$ cat src/rtl/inv_butterfly_serial.sv
// Inverse sum/difference combiner: a = (p+q)*C, b = (p-q)*C with C ~= 0.7265625,
// applying the five shift-add terms of C serially, one per cycle, behind valid/ready handshakes.
module inv_butterfly_serial #(
  parameter int unsigned DATA_WIDTH = 20,
  parameter int unsigned FRAC       = 16
) (
  input  logic                         clk,
  input  logic                         rst,
  input  logic                         in_valid,
  output logic                         in_ready,
  input  logic signed [DATA_WIDTH-1:0] p_in,
  input  logic signed [DATA_WIDTH-1:0] q_in,
  output logic                         out_valid,
  input  logic                         out_ready,
  output logic signed [DATA_WIDTH-1:0] a_out,
  output logic signed [DATA_WIDTH-1:0] b_out
);

  localparam int unsigned SUM_W = DATA_WIDTH + 1;
  localparam int unsigned ACC_W = DATA_WIDTH + 4;
  localparam int unsigned IDX_W = 3;

  generate
    if (FRAC >= DATA_WIDTH) begin : g_bad_frac
      $error("FRAC must be smaller than DATA_WIDTH");
    end
  endgenerate

  typedef enum logic [1:0] {
    IDLE = 2'd0,
    ACC  = 2'd1,
    DONE = 2'd2
  } state_e;

  state_e                    state_q, state_d;
  logic signed [SUM_W-1:0]   s_q, s_d;
  logic signed [SUM_W-1:0]   d_q, d_d;
  logic signed [ACC_W-1:0]   acc_a_q, acc_a_d;
  logic signed [ACC_W-1:0]   acc_b_q, acc_b_d;
  logic [IDX_W-1:0]          idx_q, idx_d;
  logic signed [DATA_WIDTH-1:0] a_q, a_d;
  logic signed [DATA_WIDTH-1:0] b_q, b_d;
  logic                      in_ready_q, in_ready_d;
  logic                      out_valid_q, out_valid_d;
  logic signed [ACC_W-1:0]   sum_a_c;
  logic signed [ACC_W-1:0]   sum_b_c;

  // Shift amounts of C = 2^-1 + 2^-3 + 2^-4 + 2^-5 + 2^-7
  function automatic logic [IDX_W-1:0] shift_of(input logic [IDX_W-1:0] i);
    case (i)
      3'd0:    return 3'd1;
      3'd1:    return 3'd3;
      3'd2:    return 3'd4;
      3'd3:    return 3'd5;
      default: return 3'd7;
    endcase
  endfunction

  // Arithmetic right shift (floor toward -inf) of a sign-extended operand
  function automatic logic signed [ACC_W-1:0] term(input logic signed [SUM_W-1:0] v,
                                                   input logic [IDX_W-1:0]        sh);
    logic signed [ACC_W-1:0] ext;
    ext = {{(ACC_W-SUM_W){v[SUM_W-1]}}, v};
    return ext >>> sh;
  endfunction

  // In range when all bits above the output sign bit agree with it
  function automatic logic signed [DATA_WIDTH-1:0] sat(input logic signed [ACC_W-1:0] v);
    if ((&v[ACC_W-1:DATA_WIDTH-1]) || !(|v[ACC_W-1:DATA_WIDTH-1]))
      return v[DATA_WIDTH-1:0];
    else if (v[ACC_W-1])
      return {1'b1, {(DATA_WIDTH-1){1'b0}}};
    else
      return {1'b0, {(DATA_WIDTH-1){1'b1}}};
  endfunction

  always_ff @(posedge clk or posedge rst) begin
    if (rst) begin
      state_q     <= IDLE;
      s_q         <= '0;
      d_q         <= '0;
      acc_a_q     <= '0;
      acc_b_q     <= '0;
      idx_q       <= '0;
      a_q         <= '0;
      b_q         <= '0;
      in_ready_q  <= 1'b1;
      out_valid_q <= 1'b0;
    end else begin
      state_q     <= state_d;
      s_q         <= s_d;
      d_q         <= d_d;
      acc_a_q     <= acc_a_d;
      acc_b_q     <= acc_b_d;
      idx_q       <= idx_d;
      a_q         <= a_d;
      b_q         <= b_d;
      in_ready_q  <= in_ready_d;
      out_valid_q <= out_valid_d;
    end
  end

  always_comb begin
    state_d     = state_q;
    s_d         = s_q;
    d_d         = d_q;
    acc_a_d     = acc_a_q;
    acc_b_d     = acc_b_q;
    idx_d       = idx_q;
    a_d         = a_q;
    b_d         = b_q;
    in_ready_d  = in_ready_q;
    out_valid_d = out_valid_q;
    sum_a_c     = acc_a_q + term(s_q, shift_of(idx_q));
    sum_b_c     = acc_b_q + term(d_q, shift_of(idx_q));

    case (state_q)
      IDLE: begin
        in_ready_d  = 1'b1;
        out_valid_d = 1'b0;
        if (in_valid) begin
          s_d        = {p_in[DATA_WIDTH-1], p_in} + {q_in[DATA_WIDTH-1], q_in};
          d_d        = {p_in[DATA_WIDTH-1], p_in} - {q_in[DATA_WIDTH-1], q_in};
          acc_a_d    = '0;
          acc_b_d    = '0;
          idx_d      = '0;
          in_ready_d = 1'b0;
          state_d    = ACC;
        end
      end
      ACC: begin
        in_ready_d = 1'b0;
        acc_a_d    = sum_a_c;
        acc_b_d    = sum_b_c;
        idx_d      = idx_q + IDX_W'(1);
        if (idx_q >= IDX_W'(4)) begin
          a_d         = sat(sum_a_c);
          b_d         = sat(sum_b_c);
          out_valid_d = 1'b1;
          state_d     = DONE;
        end
      end
      DONE: begin
        in_ready_d  = 1'b0;
        out_valid_d = 1'b1;
        if (out_ready) begin
          out_valid_d = 1'b0;
          in_ready_d  = 1'b1;
          state_d     = IDLE;
        end
      end
      default: begin
        in_ready_d  = 1'b1;
        out_valid_d = 1'b0;
        state_d     = IDLE;
      end
    endcase
  end

  assign in_ready  = in_ready_q;
  assign out_valid = out_valid_q;
  assign a_out     = a_q;
  assign b_out     = b_q;

endmodule
$ cat config.mk
export PLATFORM = ihp-sg13g2
export DESIGN_NAME = inv_butterfly_serial
export DESIGN_NICKNAME = d
export VERILOG_FILES = /design/src/rtl/inv_butterfly_serial.sv
export SDC_FILE = /design/constraint.sdc
export NUM_CORES = 1
export LEC_CHECK = 0
export BUFFER_PORTS_ARGS = -buffer_cell sg13g2_buf_2
export CAP_MARGIN = 20
export CORE_MARGIN = 20
export CORE_UTILIZATION = 40
export CTS_CLUSTER_SIZE = 4
export DETAILED_ROUTE_END_ITERATION = 8
export GPL_TIMING_DRIVEN = 0
export SLEW_MARGIN = 20
export SYNTH_ARGS = -nofsm -noshare
export SYNTH_HDL_FRONTEND = slang
export SYNTH_SLANG_ARGS = --single-unit
$ cat constraint.sdc
create_clock -name clk -period 3.7 [get_ports clk]
set_input_delay 0 -clock clk [delete_from_list [all_inputs] [get_ports clk]]
set_output_delay 0 -clock clk [all_outputs]
set_load 0.1 [all_outputs]
==> out/results.tsv, run 1 <==
stage	metric	value	unit
status	status	finished with violations	
status	violations	fanout limit	
global_routing	grt_util_all_layers	8.27	%
floorplan	std_cell_rows	58	
route	vias_per_cell	6.28	
synth	synthMostInstantiatedCell	o21ai_1	
setup_path	critPathArrivalTime	3690	ps
global_routing	grt_antenna_before_repair	0	
synth	syn_inst	1413	
setup_path	cp.required	3930	ps
route	first_pass_iters	5	
sta	rsz0062_at_grt	no	
worst_hold_path	hp-class	in -> reg	
synth	synthTopCellsByArea	dfrbpq_1 33%, o21ai_1 8.6%, xnor2_1 6.0%, nand2_1 5.9%, mux4_1 5.5%	
cts	tritoncts	done	
floorplan	initial_utilization	41.0	%
cts	clk_pin_slew	30	ps
synth	synth_seq_cells	135	
sta	finalSetupViolCount	0	
floorplan	die_w	265	um
floorplan	die_h	265	um
setup_path	critPathCaptureType	flop	
synth	postSynthNetCount	1457	
cts	clkSinkCount	135	
placed_design	place_congestion	0.508	
synth	synth_cell_types	40	
sta	hold_slack	21.9	ps
route	metal3_length	20700	um
cells_and_area	layout-drive-gt1-share	12.2	%
route	vias	10436	
global_routing	grt_overflow	0	
cts	clockBufferDepth	3	
placed_design	port_buffers	74	
synth	ys.flop_type	dfrbpq_1	
route	drt_iter0_markers	536	
floorplan	pin_count	86	
sta	drv_fanout	1	
route	drc	0	
cts	clockRootBuffer	buf_8	
cts	h-tree-depth	5	
sta	fin_crit	3460	ps
placed_design	dpl.hpwl	35200	um
synth	syn_area_per_cell	14.3	um^2
floorplan	die-area	70000	um^2
synth	synth_top_area_share	32.8	%
floorplan	coreArea	49100	um^2
global_routing	grt_max_degree	17	
cells_and_area	layout-area-overhead-vs-synth	16.7	%
route	top_layer	Metal5	
synth	ys_warn_count	1	
route	totalWireLength	43900	um
setup_path	setup.worst_path.start_class	flop	
sta	tightest_slew	314	ps
route	wl_metal4	1270	um
route	final_antenna_net_count	0	
synth	synthTopCellsByCount	192 x o21ai_1, 165 x nand2_1, 135 x dfrbpq_1	
synth	yosysTopAreaCell	dfrbpq_1	
run	maxCapViolations	0	
sta	skew	19.5	ps
global_routing	grt_pass1_vias	10734	
cts	insertion_delay	380	ps
synth	synthesis.area	20200	um^2
route	wl_per_cell	26.4	um
sta	max_freq	289	MHz
floorplan	n_tap_cell	0	
sta	post-route-period-util	93.5	%
setup_path	critical_path_class	reg -> reg	
sta	slew_violations	0	
cts	cts-buffers-inserted	49	
setup_path	path_max_fanout	8	
sta	hold_viol	0	
cells_and_area	diodes	0	
cells_and_area	final_util	47.9	%
global_routing	grt_pass1_wl	69100	um
sta	slew_headroom	87.5	%
cells_and_area	final_net_count	1702	
synth	synth_seq_area_share	32.8	%
route	wl_metal2	21900	um
-- metal layers --
metal | track usage (%) | vias up
Metal1 | - | 5475
Metal2 | 19.3 | 4760
Metal3 | 14.0 | 199
Metal4 | 0.255 | 2
Metal5 | 0 | -
-- stage by stage --
step / setup TNS [ps] / instance area (um^2) / setup WS [ps] / cells
5_1_grt: 0 / 23500 / 45.3 / 1663
3_3_place_gp: 0 / 20800 / 104 / 1487
2_1_floorplan: 0 / 20200 / 1090 / 1413
4_1_cts: 0 / 23400 / 31.9 / 1652
6_report: 0 / 23500 / 241 / 1663
3_5_place_dp: -4920 / 21500 / -367 / 1573
-- path summary, 6_finish.rpt --
kind | from | slack, ps | to | cells after the start
max | idx_q[1] | 240 | a_out[1] | 23
min | q_in[0] | 20 | s_q[2] | 5
max reg2reg | idx_q[1] | 240 | a_out[1] | 23
min reg2reg | b_out[19] | 280 | b_out[19] | 2
max in group asynchronous | rst | 2860 | d_q[15] | 6
min in group asynchronous | rst | 230 | acc_a_q[8] | 4
-- layout by cell type, fill, tap and decap left out, types with 5 or more instances in the layout --
cell	instances
a21o_1	28
a21oi_1	53
a221oi_1	39
a22oi_1	25
and2_1	30
and3_1	10
buf_1	154
buf_16	21
buf_2	104
buf_4	13
buf_8	47
dfrbpq_1	135
dlygate4sd3_1	26
inv_1	91
mux2_1	38
mux2_2	5
mux4_1	29
nand2_1	165
nand2b_1	36
nand3_1	50
nand3b_1	6
nand4_1	10
nor2_1	111
nor2b_1	24
nor3_1	44
nor4_1	9
o21ai_1	192
or2_1	20
or3_1	10
xnor2_1	84
xor2_1	34
-- worst max-delay path: stages, from the launching register on --
cell      delay (ps)
dfrbpq_1         190
buf_8             80
buf_2            130
buf_4            140
buf_2            150
buf_2            130
buf_2            130
mux4_1           160
mux2_2           180
nand3_1           70
a21o_2           120
nand4_1          150
a21oi_2          170
a221oi_1         120
buf_4            120
a21o_2           150
a22oi_1          150
mux2_2           240
a21o_1           130
buf_8             80
buf_2            130
buf_16           100
buf_1            150
a221oi_1         150
-- flip-flops by register name, summed over array words and instances (netlist names) --
signal     cells
acc_a_q       24
acc_b_q       24
idx_q          3
b_out         20
s_q           20
d_q           20
in_ready       1
out_valid      1
a_out         20
state_q        2
-- kinds of logic (layout without fill, tap and decap cells) --
kind of cell / after synthesis / after routing / synth area share [%]
simple gates: 536 / 536 / 22.5
compound gates: 343 / 343 / 17.4
buf+inv: 209 / 459 / 9.38
flops: 135 / 135 / 32.8
xor+xnor: 118 / 118 / 8.50
mux: 72 / 72 / 9.40
-- repair_timing --
action | CTS | global route
endpoints found under the hold margin | 15 | 4
pin swaps | 1 | 8
cloned | 0 | 0
gates resized for setup | 7 | 14
setup buffers | 1 | 7
hold buffers | 22 | 4
endpoints found under the setup margin | 25 | 23
-- layout make-up --
class,count,area (um^2)
timing repair buffer,194,1830
inverter,86,472
multi-input combinational,1069,11700
clock buffer,49,1500
sequential,135,6610
buffer,123,1420
clock inverter,7,38.1
fill,2971,25600
Power of run 1 is left out: the tool's default activity adds up to more than one toggle a clock period on the data nets, which glitch-free logic cannot reach.
==> run 2: changes to the inputs <==
clock period = 3.5 ns   (was 3.7 ns; I/O delays follow)
==> out/results.tsv, run 2 (same netlist as run 1, synthesis figures left out) <==
stage	metric	value	unit	change
sta	finalSetupViolCount	0		unchanged
global_routing	grt_pass1_wl	69200	um	+0.20%
cells_and_area	layout-drive-gt1-share	12.6	%	+0.44 points
setup_path	cp.required	3730	ps	-200 ps
setup_path	path_max_fanout	8		unchanged
cts	h-tree-depth	5		unchanged
floorplan	coreArea	49100	um^2	unchanged
run	maxCapViolations	0		unchanged
global_routing	grt_antenna_before_repair	0		unchanged
status	status	finished with violations		
route	vias_per_cell	6.27		about the same
placed_design	placed_cells	1573		unchanged
route	wl_metal2	22400	um	+2.0%
cells_and_area	design_area	23800	um^2	+0.96%
cts	insertion_delay	380	ps	about the same
cts	clockRootBuffer	buf_8		
setup_path	critPathArrivalTime	3530	ps	-160 ps
global_routing	grt_pass1_vias	10753		+0.18%
sta	drv_fanout	1		unchanged
sta	skew	21.3	ps	+1.81 ps
cells_and_area	layout_common_cells	192 x o21ai_1, 170 x buf_1, 165 x nand2_1		
floorplan	n_tap_cell	0		unchanged
sta	slew_violations	0		unchanged
cts	tritoncts	done		
route	drt_iter0_markers	495		-7.6%
sta	tightest_slew	322	ps	+7.69 ps
route	wl_per_cell	26.3	um	-0.35%
floorplan	die-area	70000	um^2	unchanged
cts	clockBufferDepth	3		unchanged
route	wl_metal4	1200	um	-5.1%
cts	clkSinkCount	135		unchanged
cells_and_area	fill_cells	2967		-0.13%
cells_and_area	reg.largest.list	acc_a_q: 24 flops, acc_b_q: 24 flops		
route	vias	10558		+1.2%
floorplan	die_h	265	um	unchanged
sta	final.setup.tns	0	ps	unchanged
worst_hold_path	hp-class	in -> reg		
sta	hold_slack	21.5	ps	-0.374 ps
cts	cts-buffers-inserted	49		unchanged
route	first_pass_iters	4		-1
cells_and_area	fin_cells	1684		+1.3%
placed_design	port_buffers	74		unchanged
setup_path	setup.worst_path.start_class	flop		
sta	max_freq	303	MHz	+4.7%
setup_path	critical_path_class	reg -> reg		
sta	hold_viol	0		unchanged
sta	slew_headroom	87.2	%	-0.31 points
placed_design	place_congestion	0.508		unchanged
route	final_antenna_net_count	0		unchanged
sta	post-route-period-util	94.4	%	+0.93 points
cells_and_area	final_net_count	1723		+1.2%
route	drc	0		unchanged
route	metal3_length	20700	um	about the same
global_routing	grt_max_degree	17		unchanged
floorplan	std_cell_rows	58		unchanged
cells_and_area	diodes	0		unchanged
placed_design	placed_cell_area	21500	um^2	unchanged
placed_design	dpl.hpwl	35200	um	unchanged
floorplan	die_w	265	um	unchanged
floorplan	pin_count	86		unchanged
floorplan	initial_utilization	41.0	%	unchanged
cells_and_area	layout_commonest_cell	o21ai_1		
cts	clk_pin_slew	30	ps	about the same
sta	fin_crit	3300	ps	-154 ps
status	violations	fanout limit		
setup_path	critPathCaptureType	flop		
route	totalWireLength	44300	um	+0.91%
global_routing	grt_overflow	0		unchanged
global_routing	grt_util_all_layers	8.28	%	+0.014 points
cells_and_area	layout-area-overhead-vs-synth	17.8	%	
run 2: cell count changes in the layout (fill, tap and decap cells not counted):
cell	before	now
buf_8	47	48
buf_4	13	19
mux2_1	38	35
buf_2	104	102
nor4_1	9	8
buf_1	154	170
and3_1	10	9
mux2_2	5	8
and3_2	0	1
nor4_2	1	2
run 2: routing by layer:
layer / vias up / global-route usage (%) / part of all wire (%)
Metal4: 4 / 0.255 / 2.7
Metal1: 5526 / - / -
Metal5: - / 0 / 0.11
Metal3: 217 / 14.0 / 47
Metal2: 4811 / 19.4 / 51
run 2: cell type report:
class	count	area (um^2)	area share (%)
plain buffers	123	1420	5.99
clock buffers	49	1500	6.33
clock inverters	7	38.1	0.160
inverters	86	472	1.99
multi-input cells	1069	11700	49.1
flip-flops and latches	135	6610	27.8
repair buffers	215	2030	8.55
run 2: worst paths after layout:
check,startpoint,endpoint,slack (ps),cells after the start
max in group asynchronous,rst,a_out[6],2650,6
min,q_in[0],s_q[2],20,5
min reg2reg,b_out[19],b_out[19],280,2
max reg2reg,idx_q[0],a_out[1],200,22
min in group asynchronous,rst,acc_a_q[12],240,4
max,idx_q[0],a_out[1],200,22
run 2: stage by stage:
| step | setup WS, ps | utilization (%) |
|---|---|---|
| final | 195 | 48.3 |
| after global routing | -7.06 | 48.3 |
| after CTS | 8.43 | 47.7 |
| after detailed placement | -567 | 43.7 |
| after global placement | -95.8 | 42.4 |
| after floorplan | 890 | - |
run 2: critical path: stages (launching register included):
cell and delay, ps:
dfrbpq_1 210, buf_16 110, buf_16 70, buf_4 140
buf_2 140, buf_8 110, mux4_1 230, mux2_2 180
nand3_1 70, a21o_2 120, nand4_1 150, a221oi_1 220
a221oi_1 80, buf_4 110, a21o_2 140, a22oi_1 140
mux2_2 230, a21o_1 130, buf_8 80, buf_2 130
buf_16 100, buf_2 110, a221oi_1 140
run 2: repair_timing:
| action | 4_1_cts | 5_1_grt |
|---|---|---|
| resized for setup | 13 | 26 |
| setup buffers | 5 | 24 |
| pin swaps | 4 | 12 |
| endpoints found under the setup margin | 38 | 30 |
| hold buffers | 22 | 4 |
| hold endpoints to repair | 15 | 4 |
Power of run 2 is left out for the same reason.
==> run 3: changes to the inputs <==
clock period = 3.1 ns   (was 3.5 ns; I/O delays follow)
==> out/results.tsv, run 3 (same netlist as run 1, synthesis figures left out) <==
stage	metric	value	unit	change
route	totalWireLength	46300	um	+4.6%
cts	tritoncts	done		
setup_path	critical_path_class	reg -> reg		
route	drt_iter0_markers	601		+21%
worst_hold_path	holdPathEnd	s_q[2]		
sta	slew_violations	0		unchanged
sta	final.setup.tns	0	ps	unchanged
cts	clockRootBuffer	buf_8		
worst_hold_path	holdPathStages	5		unchanged
setup_path	critPathCaptureType	flop		
global_routing	grt_util_all_layers	8.62	%	+0.34 points
cells_and_area	final_net_count	1808		+4.9%
placed_design	place_congestion	0.508		unchanged
cells_and_area	reg.largest.list	acc_a_q: 24 flops, acc_b_q: 24 flops		
setup_path	path_max_fanout	8		unchanged
floorplan	std_cell_rows	58		unchanged
cts	clk_pin_slew	30	ps	about the same
global_routing	grt_antenna_before_repair	0		unchanged
setup_path	worstRegToRegCells	21		-4.5%
floorplan	pin_count	86		unchanged
global_routing	grt_pass1_vias	11061		+2.9%
placed_design	placed_cells	1573		unchanged
route	vias_per_cell	6.25		-0.29%
setup_path	r2r_start	idx_q[0]		
floorplan	die_w	265	um	unchanged
cts	clockBufferDepth	3		unchanged
worst_hold_path	hp-class	in -> reg		
floorplan	coreArea	49100	um^2	unchanged
sta	rsz0062_at_grt	yes		
cts	h-tree-depth	5		unchanged
setup_path	cp.required	3330	ps	-400 ps
cts	insertion_delay	380	ps	about the same
floorplan	n_tap_cell	0		unchanged
sta	post-route-period-util	95.1	%	+0.65 points
sta	max_freq	339	MHz	+12%
floorplan	die_h	265	um	unchanged
cts	cts-buffers-inserted	49		unchanged
worst_hold_path	worstHoldStart	q_in[0]		
cells_and_area	layout_commonest_cell	buf_1		
cells_and_area	layout-drive-gt1-share	14.1	%	+1.4 points
sta	slew_headroom	87.4	%	+0.26 points
cells_and_area	fill_cells	2891		-2.6%
route	first_pass_iters	4		unchanged
sta	tightest_slew	315	ps	-6.42 ps
placed_design	port_buffers	74		unchanged
cells_and_area	fin_cells	1769		+5.0%
run	maxCapViolations	0		unchanged
floorplan	initial_utilization	41.0	%	unchanged
cells_and_area	layout-area-overhead-vs-synth	23.6	%	
setup_path	critPathArrivalTime	3180	ps	-350 ps
status	violations	fanout limit		
global_routing	grt_max_degree	17		unchanged
status	status	finished with violations		
sta	skew	18.3	ps	-3.00 ps
floorplan	die-area	70000	um^2	unchanged
sta	drv_fanout	1		unchanged
route	wl_per_cell	26.2	um	-0.41%
setup_path	setup.worst_path.start_class	flop		
global_routing	grt_overflow	0		unchanged
route	drc	0		unchanged
sta	hold_viol	0		unchanged
sta	finalSetupViolCount	0		unchanged
global_routing	grt_pass1_wl	71900	um	+3.9%
cells_and_area	layout_common_cells	244 x buf_1, 192 x o21ai_1, 165 x nand2_1		
cts	clkSinkCount	135		unchanged
cells_and_area	diodes	0		unchanged
route	final_antenna_net_count	0		unchanged
route	vias	11059		+4.7%
setup_path	rr_endpoint	a_out[0]		
setup_path	r2r_setup_slack	150	ps	-40 ps
placed_design	dpl.hpwl	35200	um	unchanged
sta	fin_crit	2950	ps	-358 ps
[run 3: cell types whose count changed in the layout (fill, tap and decap cells not counted), sizes merged]
cell,change
buf,+85
[run 3: routing by layer]
metal / wire [um] / GRT usage, %
Metal2: 23100 / 20.6
Metal3: 21200 / 14.2
Metal4: 2030 / 0.423
Metal5: 8 / 0
[run 3: worst max-delay path: stages (launching register included)]
cell,delay [ps]
dfrbpq_2,200
buf_16,90
buf_16,70
buf_16,70
buf_2,100
mux4_1,230
mux2_2,170
nand2_1,80
and3_1,130
a21o_2,80
nand4_1,130
a221oi_1,230
a221oi_1,90
buf_4,110
a21o_2,140
a22oi_1,140
mux2_2,230
a21o_2,160
buf_8,100
buf_16,70
buf_16,70
a221oi_1,120
[run 3: how the worst max path moves through the flow]
stage	from	slack, ps	endpoint	cells past startpoint
CTS	idx_q[0]	0.09	b_out[3]	23
floorplan	idx_q[0]	490	a_out[4]	19
finish	idx_q[0]	150	a_out[0]	21
global route	idx_q[0]	-70	b_out[14]	26
global placement	rst	-500	b_out[10]	2
detailed placement	idx_q[0]	-970	a_out[3]	23
[run 3: timing repair]
item	4_1_cts	5_1_grt
endpoints found under the hold margin	15	4
pin swaps	20	43
gates resized for setup	55	61
setup buffers	89	61
hold buffers	22	4
endpoints found under the setup margin	50	46
[run 3: area by class of cell]
cell class | instances | area, um^2 | area share [%]
inverters | 86 | 475 | 1.91
plain buffers | 117 | 1460 | 5.85
flip-flops and latches | 135 | 6620 | 26.6
clock buffers | 49 | 1500 | 6.04
multi-input cells | 1069 | 11800 | 47.2
repair buffers | 306 | 3050 | 12.2
clock inverters | 7 | 38.1 | 0.153
[run 3: through the flow]
step | area, um^2 | util (%) | hold WS (ps) | setup WS, ps
final | 24900 | 50.7 | 21.7 | 153
after global routing | 24900 | 50.7 | 1.45 | -73.2
after CTS | 24200 | 49.3 | 2.94 | 0.0864
after detailed placement | 21500 | 43.7 | 281 | -967
after global placement | 20800 | 42.4 | 274 | -496
after floorplan | 20200 | - | 108 | 490
Power of run 3 is left out for the same reason.
